`config.mk`:
```
export PLATFORM = asap7
export DESIGN_NAME = rf_write_arbiter
export DESIGN_NICKNAME = d
export VERILOG_FILES = /design/src/rtl/rf_write_arbiter.sv
export SDC_FILE = /design/constraint.sdc
export NUM_CORES = 1
export LEC_CHECK = 0
export BUFFER_PORTS_ARGS = -buffer_cell BUFx2_ASAP7_75t_R
export CAP_MARGIN = 0
export CORE_UTILIZATION = 25
export CORNER = TC
export DETAILED_ROUTE_END_ITERATION = 10
export SLEW_MARGIN = 20
export SYNTH_ARGS = -nofsm -noshare
export SYNTH_HDL_FRONTEND = slang
export SYNTH_SLANG_ARGS = --single-unit
```
`constraint.sdc`:
```
# times in ps, capacitances in fF
create_clock -name clk -period 330 [get_ports clk]
set_clock_uncertainty 10 [all_clocks]
set_input_delay 16.5 -clock clk [delete_from_list [all_inputs] [get_ports clk]]
set_output_delay 16.5 -clock clk [all_outputs]
set_load 2 [all_outputs]
```
`src/rtl/rf_write_arbiter.sv`:
```
// Register-file write-port arbiter: WB has priority, LLU results queue in an
// in-order FIFO and drain into idle WB slots; tracks LLU-pending destinations.
module rf_write_arbiter #(
  parameter int unsigned DEPTH        = 4,
  parameter int unsigned STARVE_LIMIT = 8
) (
  input  logic                     clk,
  input  logic                     reset,
  input  logic                     in_wb_we,
  input  logic [4:0]               in_wb_rd,
  input  logic [31:0]              in_wb_data,
  input  logic                     in_llu_valid,
  input  logic [4:0]               in_llu_rd,
  input  logic [31:0]              in_llu_data,
  output logic                     out_llu_ready,
  input  logic                     in_issue_valid,
  input  logic [4:0]               in_issue_rd,
  input  logic [4:0]               in_rs1,
  input  logic [4:0]               in_rs2,
  input  logic [4:0]               in_rd,
  output logic                     out_rf_we,
  output logic [4:0]               out_rf_wreg,
  output logic [31:0]              out_rf_wdata,
  output logic                     out_raw_stall,
  output logic                     out_pipe_stall,
  output logic [$clog2(DEPTH):0]   out_fifo_count
);

  localparam int unsigned PW = $clog2(DEPTH);
  localparam int unsigned CW = PW + 1;
  localparam int unsigned SW = $clog2(STARVE_LIMIT + 1);
  localparam logic [CW-1:0] FULL      = CW'(DEPTH);
  localparam logic [SW-1:0] STARVE_MX = SW'(STARVE_LIMIT);

  logic [4:0]    mem_rd   [DEPTH];
  logic [31:0]   mem_data [DEPTH];
  logic [PW-1:0] head, tail;
  logic [CW-1:0] count;
  logic [31:0]   busy, busy_nxt;
  logic [SW-1:0] starve;

  logic        wb_req, fifo_empty, llu_xfer, pop, bypass, push;
  logic [4:0]  head_rd;
  logic [31:0] head_data;

  always_comb begin
    wb_req        = in_wb_we && (in_wb_rd != '0);
    fifo_empty    = (count == '0);
    out_llu_ready = (count < FULL);
    llu_xfer      = in_llu_valid && out_llu_ready;
    pop           = !wb_req && !fifo_empty;
    bypass        = !wb_req && fifo_empty && llu_xfer;
    push          = llu_xfer && !bypass;
    head_rd       = mem_rd[head];
    head_data     = mem_data[head];

    out_rf_we    = 1'b0;
    out_rf_wreg  = '0;
    out_rf_wdata = '0;
    // Outputs are forced idle while reset is held, not just after the edge.
    if (!reset) begin
      if (wb_req) begin
        out_rf_we    = 1'b1;
        out_rf_wreg  = in_wb_rd;
        out_rf_wdata = in_wb_data;
      end else if (pop) begin
        if (head_rd != '0) begin
          out_rf_we    = 1'b1;
          out_rf_wreg  = head_rd;
          out_rf_wdata = head_data;
        end
      end else if (bypass && in_llu_rd != '0) begin
        out_rf_we    = 1'b1;
        out_rf_wreg  = in_llu_rd;
        out_rf_wdata = in_llu_data;
      end
    end

    out_raw_stall  = busy[in_rs1] | busy[in_rs2] | busy[in_rd];
    out_pipe_stall = (starve == STARVE_MX);
    out_fifo_count = count;

    // Clears applied before the set so a same-cycle issue keeps the bit.
    busy_nxt = busy;
    if (pop && head_rd != '0)          busy_nxt[head_rd]   = 1'b0;
    if (bypass && in_llu_rd != '0)     busy_nxt[in_llu_rd] = 1'b0;
    if (in_issue_valid && in_issue_rd != '0) busy_nxt[in_issue_rd] = 1'b1;
    busy_nxt[0] = 1'b0;
  end

  always_ff @(posedge clk) begin
    if (push) begin
      mem_rd[tail]   <= in_llu_rd;
      mem_data[tail] <= in_llu_data;
    end
  end

  always_ff @(posedge clk or posedge reset) begin
    if (reset) begin
      head   <= '0;
      tail   <= '0;
      count  <= '0;
      busy   <= '0;
      starve <= '0;
    end else begin
      if (push) tail <= tail + PW'(1);
      if (pop)  head <= head + PW'(1);
      case ({push, pop})
        2'b10:   count <= count + CW'(1);
        2'b01:   count <= count - CW'(1);
        default: count <= count;
      endcase
      busy <= busy_nxt;
      if (pop)
        starve <= '0;
      else if (!fifo_empty && wb_req && starve != STARVE_MX)
        starve <= starve + SW'(1);
    end
  end

endmodule

```
==> results of run 1 <==
[synth_stat cells, types with 9 or more instances]
| master | number | share of area (%) |
|---|---|---|
| OR3x1_ASAP7_75t_R | 16 | 0.88 |
| OA21x2_ASAP7_75t_R | 10 | 0.64 |
| OA211x2_ASAP7_75t_R | 86 | 6.3 |
| OAI21x1_ASAP7_75t_R | 36 | 2.6 |
| AND3x1_ASAP7_75t_R | 36 | 2.0 |
| OR4x1_ASAP7_75t_R | 9 | 0.58 |
| AND2x4_ASAP7_75t_R | 29 | 2.7 |
| AO22x1_ASAP7_75t_R | 14 | 1.2 |
| AND2x2_ASAP7_75t_R | 14 | 0.77 |
| NAND2x1_ASAP7_75t_R | 101 | 5.5 |
| NOR2x1_ASAP7_75t_R | 162 | 8.9 |
| AO222x2_ASAP7_75t_R | 35 | 3.8 |
| DFFASRHQNx1_ASAP7_75t_R | 42 | 10 |
| DFFHQNx1_ASAP7_75t_R | 148 | 27 |
| BUFx2_ASAP7_75t_R | 81 | 3.7 |
| INVx1_ASAP7_75t_R | 108 | 3.0 |
| BUFx3_ASAP7_75t_R | 9 | 0.49 |
| AO21x1_ASAP7_75t_R | 202 | 11 |
| OR2x2_ASAP7_75t_R | 39 | 2.1 |
| AOI22x1_ASAP7_75t_R | 14 | 1.3 |
| AO32x1_ASAP7_75t_R | 14 | 1.0 |
[state kept, by name, indices dropped and copies added (netlist names)]
| name | flops |
|---|---|
| mem_data | 128 |
| head | 2 |
| busy | 31 |
| starve | 4 |
| out_fifo_count | 3 |
| mem_rd | 20 |
| tail | 2 |
[critical path, cell delays in order (launching register included)]
cell and delay, ps:
DFFASRHQNx1_ASAP7_75t_R 63, BUFx6f_ASAP7_75t_R 31, NAND2x1_ASAP7_75t_R 11, OA211x2_ASAP7_75t_R 37, OR4x2_ASAP7_75t_R 49, OA31x2_ASAP7_75t_R 34, BUFx12f_ASAP7_75t_R 24, AO222x2_ASAP7_75t_R 50
AND2x2_ASAP7_75t_R 20, BUFx3_ASAP7_75t_R 20
[metrics by stage]
step | setup WS, ps | hold slack [ps] | utilization [%]
floorplan | -18.0 | 14.7 | -
global placement | -50.9 | 38.2 | 28.4
detailed placement | -54.7 | 38.5 | 28.4
CTS | -132 | 0.0123 | 32.1
global route | -153 | 2.13 | 33.3
finish | -143 | 2.02 | 33.3
[kinds of logic after synthesis]
group | Yosys count
and+or+nand+nor | 416
xor gates and xnor gates | 6
buffers and inverters | 205
AOI/OAI and AO/OA | 432
DFF | 190
other | 1
[how the worst min path moves through the flow]
stage,from,end,slack (ps),cells past startpoint
after detailed placement,in_llu_data[22],mem_data[3][22],38,2
after CTS,in_llu_data[27],mem_data[3][27],0.01,5
after floorplan,in_llu_data[0],mem_data[1][0],15,1
after global placement,in_llu_data[13],mem_data[2][13],38,2
final,in_issue_rd[1],busy[2],2,4
after global routing,in_issue_rd[1],busy[2],2,4
[per-layer routing]
| layer | up-vias | GRT usage [%] | routed length [um] |
|---|---|---|---|
| M1 | 5125 | - | - |
| M2 | 7277 | 15.9 | 1770 |
| M3 | 725 | 12.8 | 2040 |
| M4 | 89 | 1.79 | 369 |
| M5 | 0 | 1.50 | 100 |
| M6 | 0 | 0 | 0 |
| M7 | - | 0 | 0 |
[power by group]
group | internal [W] | leakage [nW] | total [W] | switching [W]
combinational | 0.00136 | 127 | 0.00240 | 0.00104
clock | 0.000412 | 11.4 | 0.000740 | 0.000328
sequential | 0.00131 | 41.4 | 0.00161 | 0.000308
total | 0.00308 | 180 | 0.00476 | 0.00168
[layout make-up]
type | count | area [um2] | share of cell area, %
timing repair buffer | 438 | 39.9 | 18.9
sequential | 190 | 59.1 | 28.0
clock inverter | 13 | 2.96 | 1.40
tap | 233 | 6.79 | 3.22
inverter | 108 | 4.77 | 2.26
multi-input combinational | 855 | 89.8 | 42.5
clock buffer | 19 | 5.86 | 2.78
tie | 42 | 1.84 | 0.871
[timing repair]
item / 4_1_cts / 5_1_grt
resized for setup: 79 / 104
gates cloned: 0 / 10
hold buffers: 167 / 20
pin swaps: 1 / 10
endpoints found under the hold margin: 187 / 58
setup buffers: 7 / 11
setup endpoints to repair: 60 / 88
==> parameters.txt, run 1 <==
Parameter                              Value

Power
  Lkg Pwr    180 nW
  Peak supply drop    7810 uV
  Power density of the placed cells    22500 nW/um2
  Post-layout total power    0.00476 W

Critical path
  Terminus of the critical flop-to-flop path    busy[4]
  Setup slack of the most critical reg-to-reg path    -14 ps
  Biggest fanout along the worst timing path    23
  Kind of start point of the critical path    flop
  CP startpoint    head[0]
  Capture point of the worst path    out_rf_wdata[31]
  Data required time at the worst endpoint    304 ps
  Data arrival time of the worst path    446 ps
  Kind of critical path    reg2out
  Origin of the critical flop-to-flop path    head[0]
  Worst Setup End Kind    output port
  Number of cells on the worst reg-to-reg path    9

Job
  Maximum Capacitance Violations    0

Yosys
  Mapped Area    159 um2
  Adder-Cell Fraction of Synth Area    0%
  Largest family of logic cells by synthesized area    compound AO/OA/AOI/OAI gates
  Xor and xnor area share after synthesis    0.604%
  Dominant synthesized flop cell    DFFHQNx1_ASAP7_75t_R
  Proportion of register bits with asynchronous set or reset after synthesis    22.1%
  Synthesized netlist cell count    1250
  Share of the yosys chip area belonging to registers    37.1%
  Count of yosys warnings during synthesis    1
  Synth unique cells    37
  Syn avg cell area    0.127 um2
  Flop and latch count out of synthesis    190
  Compound-Gate Fraction of Synth Area    30.1%
  Basic-gate share of the synthesized area counting and, or, nand and nor cells    24.2%

Floorplanning
  Core Footprint    633 um2
  Die W    27.2 um
  Rows    93
  Vert. Die Dim    27.2 um
  Total die area    742 um2
  Initial Util    25.2%
  Ports    143

Global route
  Global-route wire length before repair    6.18 mm
  Overflow after GRT    0
  Pin count of the biggest net entering global routing    73
  Global Route Usage Sum    6.55%
  Number of global-route vias before repair    11700

Detailed routing
  Per-cell via count in the routed design    6.96
  Final routed DRC violation total    0
  Detailed Route Iter0 Violations    235
  Routed len/inst    2.26 um
  Antenna-violating nets left    0
  Pre-Repair DR Iteration Count    4
  Detailed-route via count    13200
  Total Wirelength    4.28 mm

Placed design
  Detail Placement HPWL    2.88 mm
  Count of buffers inserted at the top-level ports    142
  Placed Instances    1662
  Placer's final routability congestion estimate    0.569
  Placed Instance Area    180 um2

Run status
  Violations in the final reports    setup timing
  Status    finished with violations

Final layout
  Non-Filler Cell Area, Final    211 um2
  Share of layout cells above drive strength 1    43.5%
  Post-synthesis to final-layout area growth    32.5%
  Commonest non-fill, non-tap cell in the layout    BUFx2_ASAP7_75t_R
  Number of inserted filler cells in the final layout    2846
  Number of non-filler instances in the completed layout    1898
  Layout net count    1751
  Commonest cells after routing, fill and taps aside    BUFx2_ASAP7_75t_R, AO21x1_ASAP7_75t_R, DFFHQNx1_ASAP7_75t_R
  Antenna diode instance count    0

STA
  Period Utilization, post-route    143%
  Period minus WS final    473 ps
  Setup_tns    -4919 ps
  F_max    2110 MHz
  Setup repair after global routing missed its margin    yes
  Max-Slew Margin vs Limit    64.5%
  Final worst-path setup slack    -143 ps
  Transition time of the tightest slew-check pin    114 ps
  Total of endpoints with negative setup slack in the final report    66
  Final count of pins violating max slew    0
  Final hold violations    0

Clock network
  Buffers from clock root to sink, at most    2
  Worst skew pair latency    88 ps
  TritonCTS clock tree    done
  Clock edge transition at the registers on the reported setup and hold paths    17 ps
  Maximum level of the CTS H-tree    4
  Root buffer selected by CTS    BUFx8_ASAP7_75t_R
  CTS buffer count    17
  Clock sink count    190

Min path
  Worst min-delay path category    in2reg
Note: power is estimated with default switching activity, not from simulation.
==> run 2: changes to the inputs <==
--- a/config.mk
+++ b/config.mk
@@ -11,3 +11,5 @@
 export CORNER = TC
+export CTS_BUF_LIST = BUFx8_ASAP7_75t_R
 export DETAILED_ROUTE_END_ITERATION = 10
+export SKIP_LAST_GASP = 1
 export SLEW_MARGIN = 20
--- a/constraint.sdc
+++ b/constraint.sdc
@@ -5,2 +5,2 @@
 set_output_delay 16.5 -clock clk [all_outputs]
-set_load 2 [all_outputs]
+set_load 1 [all_outputs]
==> parameters.txt, run 2 (synthesis gave the netlist of run 1 again) <==
Parameter                              Value

Clock network
  Buffers from clock root to sink, at most    2 (unchanged)
  Root buffer selected by CTS    BUFx8_ASAP7_75t_R
  TritonCTS clock tree    done
  CTS buffer count    17 (unchanged)
  Maximum level of the CTS H-tree    4 (unchanged)
  Clock sink count    190 (unchanged)
  Clock edge transition at the registers on the reported setup and hold paths    21 ps (+4 ps)
  Worst skew pair latency    67 ps (-20 ps)

Placed design
  Detail Placement HPWL    2.85 mm (-1.1%)
  Placed Instance Area    179 um2 (-0.45%)
  Placed Instances    1654 (-0.48%)
  Count of buffers inserted at the top-level ports    142 (unchanged)
  Placer's final routability congestion estimate    0.569 (+0.12%)

Critical path
  Worst Setup End Kind    output port
  Kind of critical path    reg2out
  Kind of start point of the critical path    flop
  Data arrival time of the worst path    426 ps (-20 ps)
  Data required time at the worst endpoint    304 ps (about the same)
  Biggest fanout along the worst timing path    23 (unchanged)
  CP startpoint    head[0]
  Origin of the critical flop-to-flop path    head[0]

Floorplanning
  Total die area    742 um2 (unchanged)
  Rows    93 (unchanged)
  Initial Util    25.2% (unchanged)
  Vert. Die Dim    27.2 um (unchanged)
  Die W    27.2 um (unchanged)
  Ports    143 (unchanged)
  Core Footprint    633 um2 (unchanged)

STA
  Setup_tns    -4115 ps (+804 ps)
  Final count of pins violating max slew    0 (unchanged)
  Final hold violations    0 (unchanged)
  Final worst-path setup slack    -122 ps (+20.5 ps)
  Setup repair after global routing missed its margin    yes
  Period minus WS final    452 ps (-20.5 ps)
  Total of endpoints with negative setup slack in the final report    46 (-30%)
  Period Utilization, post-route    137% (-6.2 points)
  Max-Slew Margin vs Limit    58.5% (-6.0 points)
  Transition time of the tightest slew-check pin    133 ps (+19.3 ps)
  F_max    2210 MHz (+4.5%)

Global route
  Pin count of the biggest net entering global routing    73 (unchanged)
  Global-route wire length before repair    6.16 mm (-0.36%)
  Global Route Usage Sum    6.48% (-0.071 points)
  Number of global-route vias before repair    11900 (+1.3%)
  Overflow after GRT    0 (unchanged)

Final layout
  Max FFs per register    128 (unchanged)
  Largest reg by FF count    mem_data
  Largest registers ranked by flip-flop count    mem_data x128, busy x31, mem_rd x20
  Layout net count    1703 (-2.7%)
  Share of layout cells above drive strength 1    40.6% (-2.9 points)
  Non-Filler Cell Area, Final    198 um2 (-6.2%)
  Commonest cells after routing, fill and taps aside    BUFx2_ASAP7_75t_R, AO21x1_ASAP7_75t_R, NOR2x1_ASAP7_75t_R
  Antenna diode instance count    0 (unchanged)
  Commonest non-fill, non-tap cell in the layout    BUFx2_ASAP7_75t_R
  Number of non-filler instances in the completed layout    1849 (-2.6%)
  Number of inserted filler cells in the final layout    2884 (+1.3%)
  Post-synthesis to final-layout area growth    24.2%

Detailed routing
  Pre-Repair DR Iteration Count    5 (+1)
  M3 wire length    1.86 mm (-9.0%)
  Detailed-route via count    12700 (-3.8%)
  Per-cell via count in the routed design    6.88 (-1.2%)
  Total Wirelength    4.01 mm (-6.4%)
  Final routed DRC violation total    0 (unchanged)
  Antenna-violating nets left    0 (unchanged)
  Amount of wire on M4 after detailed routing    343 um (-7.0%)
  Post-route M2 wirelength    1.71 mm (-3.3%)
  Detailed Route Iter0 Violations    272 (+16%)
  Routed len/inst    2.17 um (-3.9%)

Run status
  Status    finished with violations
  Violations in the final reports    setup timing

Power
  Peak supply drop    6500 uV (-17%)
  Lkg Pwr    154 nW (-14%)
  Power density of the placed cells    22300 nW/um2 (-1.3%)

Job
  Maximum Capacitance Violations    0 (unchanged)

Min path
  Worst min-delay path startpoint    in_llu_data[24]
  Worst min-delay path category    in2reg
[run 2: final cells by class]
cell class / count / area, um2 / area share [%]
multi-input combinational: 854 / 88.2 / 44.6
sequential: 190 / 59.1 / 29.9
timing repair buffer: 391 / 31.6 / 16.0
tap: 233 / 6.79 / 3.43
inverter: 108 / 4.77 / 2.41
clock buffer: 19 / 3.32 / 1.68
clock inverter: 12 / 2.27 / 1.15
tie: 42 / 1.84 / 0.928
[run 2: critical path, cell delays in order, from the launching register on]
cell and delay (ps):
DFFASRHQNx1_ASAP7_75t_R 74, BUFx6f_ASAP7_75t_R 28, NAND2x1_ASAP7_75t_R 9, OA211x2_ASAP7_75t_R 38, OR4x2_ASAP7_75t_R 49, OA31x2_ASAP7_75t_R 34, BUFx12f_ASAP7_75t_R 25, AO222x2_ASAP7_75t_R 50
AND2x4_ASAP7_75t_R 19, BUFx2_ASAP7_75t_R 18
[run 2: through the flow]
step	util (%)	hold WS, ps	total power [W]	setup WS (ps)
2_1_floorplan	-	14.7	0.00333	-16.9
3_3_place_gp	28.2	37.7	0.00371	-47.9
3_5_place_dp	28.2	35.6	0.00373	-53.5
4_1_cts	30.9	0.324	0.00432	-122
5_1_grt	31.2	0.409	0.00457	-134
6_report	31.2	3.80	0.00440	-122
[run 2: path summary, 6_finish.rpt]
kind                       slack [ps]               end  cells past startpoint
setup / recovery                 -122  out_rf_wdata[26]                      9
hold / removal                      4   mem_data[2][24]                      4
setup reg to reg                   -4          busy[15]                      9
hold reg to reg                    55         starve[2]                      1
max in group asynchronous         221          busy[28]                      5
min in group asynchronous          25         starve[3]                      5
[run 2: timing repair]
item / in CTS / in global routing
setup buffers: 7 / 11
hold buffers: 145 / 0
setup endpoints to repair: 41 / 79
cloned: 0 / 2
hold endpoints to repair: 191 / 0
pin swaps: 0 / 13
resized for setup: 2 / 27
[run 2: routing by layer]
metal | share of wire (%) | global-route usage (%) | vias to the layer above
M6 | 0 | 0 | 0
M5 | 2.3 | 1.41 | 0
M7 | 0 | 0 | -
M4 | 8.6 | 1.78 | 84
M3 | 46 | 12.5 | 665
M1 | - | - | 5027
M2 | 43 | 15.9 | 6940
[run 2: power breakdown]
group / switching [W] / internal, W
Clock: 0.000271 / 0.000219
Sequential: 0.000293 / 0.00130
Combinational: 0.00101 / 0.00131
Total: 0.00157 / 0.00283
==> run 3: changes to the inputs <==
--- a/config.mk
+++ b/config.mk
@@ -9,3 +9,3 @@
 export CAP_MARGIN = 0
-export CORE_UTILIZATION = 25
+export CORE_UTILIZATION = 50
 export CORNER = TC
@@ -13,2 +13,3 @@
 export DETAILED_ROUTE_END_ITERATION = 10
+export PLACE_DENSITY = 0.74
 export SKIP_LAST_GASP = 1
==> constraint.sdc (replaced) <==
# times in ps, capacitances in fF
create_clock -name clk -period 330 [get_ports clk]
set_clock_uncertainty 10 [all_clocks]
set_input_delay 49.5 -clock clk [delete_from_list [all_inputs] [get_ports clk]]
set_output_delay 49.5 -clock clk [all_outputs]
set_load 1 [all_outputs]
==> parameters.txt, run 3 (synthesis gave the netlist of run 1 again) <==
Parameter                              Value

Clock network
  Root buffer selected by CTS    BUFx8_ASAP7_75t_R
  TritonCTS clock tree    done
  Clock edge transition at the registers on the reported setup and hold paths    21 ps (about the same)
  Buffers from clock root to sink, at most    2 (unchanged)
  Maximum level of the CTS H-tree    4 (unchanged)
  CTS buffer count    17 (unchanged)
  Worst skew pair latency    67 ps (about the same)
  Clock sink count    190 (unchanged)

Final layout
  Max FFs per register    128 (unchanged)
  Number of inserted filler cells in the final layout    1673 (-42%)
  Post-synthesis to final-layout area growth    17.7%
  Commonest cells after routing, fill and taps aside    AO21x1_ASAP7_75t_R, BUFx2_ASAP7_75t_R, NOR2x1_ASAP7_75t_R
  Layout net count    1607 (-5.6%)
  Final design utilization    60.0% (+29 points)
  Largest reg by FF count    mem_data
  Non-Filler Cell Area, Final    188 um2 (-5.2%)
  Largest registers ranked by flip-flop count    mem_data x128, busy x31, mem_rd x20
  Share of layout cells above drive strength 1    36.4% (-4.2 points)
  Antenna diode instance count    0 (unchanged)
  Commonest non-fill, non-tap cell in the layout    AO21x1_ASAP7_75t_R

Detailed routing
  Pre-Repair DR Iteration Count    4 (-1)
  Final routed DRC violation total    0 (unchanged)
  Routed len/inst    2.10 um (-3.3%)
  Total Wirelength    3.46 mm (-14%)
  Detailed Route Iter0 Violations    284 (+4.4%)
  Detailed-route via count    12400 (-2.5%)
  Per-cell via count in the routed design    7.51 (+9.2%)
  Antenna-violating nets left    0 (unchanged)

Placed design
  Count of buffers inserted at the top-level ports    142 (unchanged)
  Detail Placement HPWL    2.56 mm (-10%)
  Placer's final routability congestion estimate    0.606 (+6.4%)
  Placed Instance Area    179 um2 (about the same)

Power
  Power share of the sequential group    37.5% (+1.3 points)
  Peak supply drop    6390 uV (-1.7%)
  Switching portion of total power    35.7% (+0.072 points)
  Comb pwr share    51.6% (-1.1 points)
  Total internal power    0.00273 W (-3.8%)
  Switching component of the power    0.00152 W (-3.4%)
  Lkg Pwr    148 nW (-3.9%)
  Clock share of power    11.0% (about the same)
  Power density of the placed cells    22600 nW/um2 (+1.7%)

STA
  Transition time of the tightest slew-check pin    124 ps (-8.92 ps)
  Smallest hold slack    1.85 ps (-1.96 ps)
  Final worst-path setup slack    -142 ps (-19.5 ps)
  Period Utilization, post-route    143% (+5.9 points)
  Setup_tns    -4951 ps (-836 ps)
  Period minus WS final    472 ps (+19.5 ps)
  Total of endpoints with negative setup slack in the final report    39 (-15%)
  F_max    2120 MHz (-4.1%)
  Setup repair after global routing missed its margin    yes
  Final hold violations    0 (unchanged)
  Final count of pins violating max slew    0 (unchanged)
  Max-Slew Margin vs Limit    61.3% (+2.8 points)

Floorplanning
  Rows    65 (-30%)
  Vert. Die Dim    19.9 um (-27%)
  Core Footprint    313 um2 (-51%)
  Ports    143 (unchanged)
  Total die area    394 um2 (-47%)
  Initial Util    50.9% (+26 points)
  Die W    19.9 um (-27%)

Global route
  Overflow after GRT    0 (unchanged)
  Global-route wire length before repair    5.45 mm (-11%)
  Global Route Usage Sum    10.7% (+4.2 points)
  Pin count of the biggest net entering global routing    43 (-41%)
  Number of global-route vias before repair    11300 (-4.4%)

Critical path
  Kind of start point of the critical path    flop
  Worst Setup End Kind    output port
  Kind of critical path    reg2out
  Data required time at the worst endpoint    271 ps (-33 ps)
  Number of cells on the worst reg-to-reg path    9 (unchanged)
  Data arrival time of the worst path    412 ps (-13 ps)
  Biggest fanout along the worst timing path    21 (-8.7%)

Run status
  Violations in the final reports    setup timing
  Status    finished with violations

Min path
  Worst min-delay path category    in2async

Job
  Maximum Capacitance Violations    0 (unchanged)
run 3: changes by cell type in the layout (fill, tap and decap cells not counted), sizes merged:
cell	before	now
BUF	410	312
INV	115	118
CKINVDC	5	4
run 3: metrics by stage:
| step | instances | setup slack [ps] | power (W) |
|---|---|---|---|
| after detailed placement | 1577 | -77.5 | 0.00374 |
| after floorplan | 1291 | -49.5 | 0.00333 |
| after global placement | 1577 | -72.8 | 0.00372 |
| final | 1650 | -142 | 0.00424 |
| after global routing | 1650 | -150 | 0.00439 |
| after CTS | 1645 | -138 | 0.00424 |
run 3: worst paths after layout:
| path | start | to | slack [ps] |
|---|---|---|---|
| max in group asynchronous | reset | busy[25] | 169 |
| hold reg to reg | starve[2] | starve[2] | 55 |
| hold / removal | reset | out_fifo_count[2] | 2 |
| setup / recovery | head[0] | out_rf_wdata[1] | -142 |
| min in group clk | in_llu_data[0] | mem_data[3][0] | 4 |
| setup reg to reg | head[0] | busy[4] | 7 |
run 3: layout make-up:
| type | count | area (um2) | area share [%] |
|---|---|---|---|
| multi-input combinational | 854 | 87.5 | 46.7 |
| timing repair buffer | 295 | 25.3 | 13.5 |
| tie | 42 | 1.84 | 0.980 |
| sequential | 190 | 59.1 | 31.5 |
| tap | 130 | 3.79 | 2.02 |
| inverter | 108 | 4.78 | 2.55 |
| clock inverter | 14 | 2.23 | 1.19 |
| clock buffer | 17 | 2.97 | 1.59 |
run 3: worst max-delay path, cell delays in order (launching register included):
cell,delay [ps]
DFFASRHQNx1_ASAP7_75t_R,64
BUFx6f_ASAP7_75t_R,29
NAND2x1_ASAP7_75t_R,11
OA211x2_ASAP7_75t_R,37
OR4x2_ASAP7_75t_R,49
OA31x2_ASAP7_75t_R,30
BUFx6f_ASAP7_75t_R,26
AO222x2_ASAP7_75t_R,48
AND2x4_ASAP7_75t_R,19
BUFx2_ASAP7_75t_R,19
run 3: repair_timing:
| action | in CTS | in global routing |
|---|---|---|
| hold buffers | 27 | 4 |
| endpoints found under the hold margin | 106 | 8 |
| endpoints found under the setup margin | 60 | 60 |
| setup buffers | 11 | 2 |
| pin swaps | 14 | 1 |
| resized for setup | 9 | 2 |
run 3: power by group through the flow:
stage          clock network, W  registers [W]  logic [W]
6_report               0.000465        0.00159    0.00219
5_1_grt                0.000487        0.00161    0.00229
4_1_cts                0.000468        0.00159    0.00218
3_5_place_dp                  0        0.00162    0.00212
3_3_place_gp                  0        0.00162    0.00210
2_1_floorplan                 0        0.00159    0.00174
run 3: per-layer routing:
layer / wire length [um] / track usage [%] / share of wire (%)
M3: 1650 / 21.3 / 48
M6: 0 / 0 / 0
M2: 1370 / 25.8 / 40
M4: 336 / 2.43 / 9.7
M7: 0 / 0 / 0
M5: 101 / 2.37 / 2.9
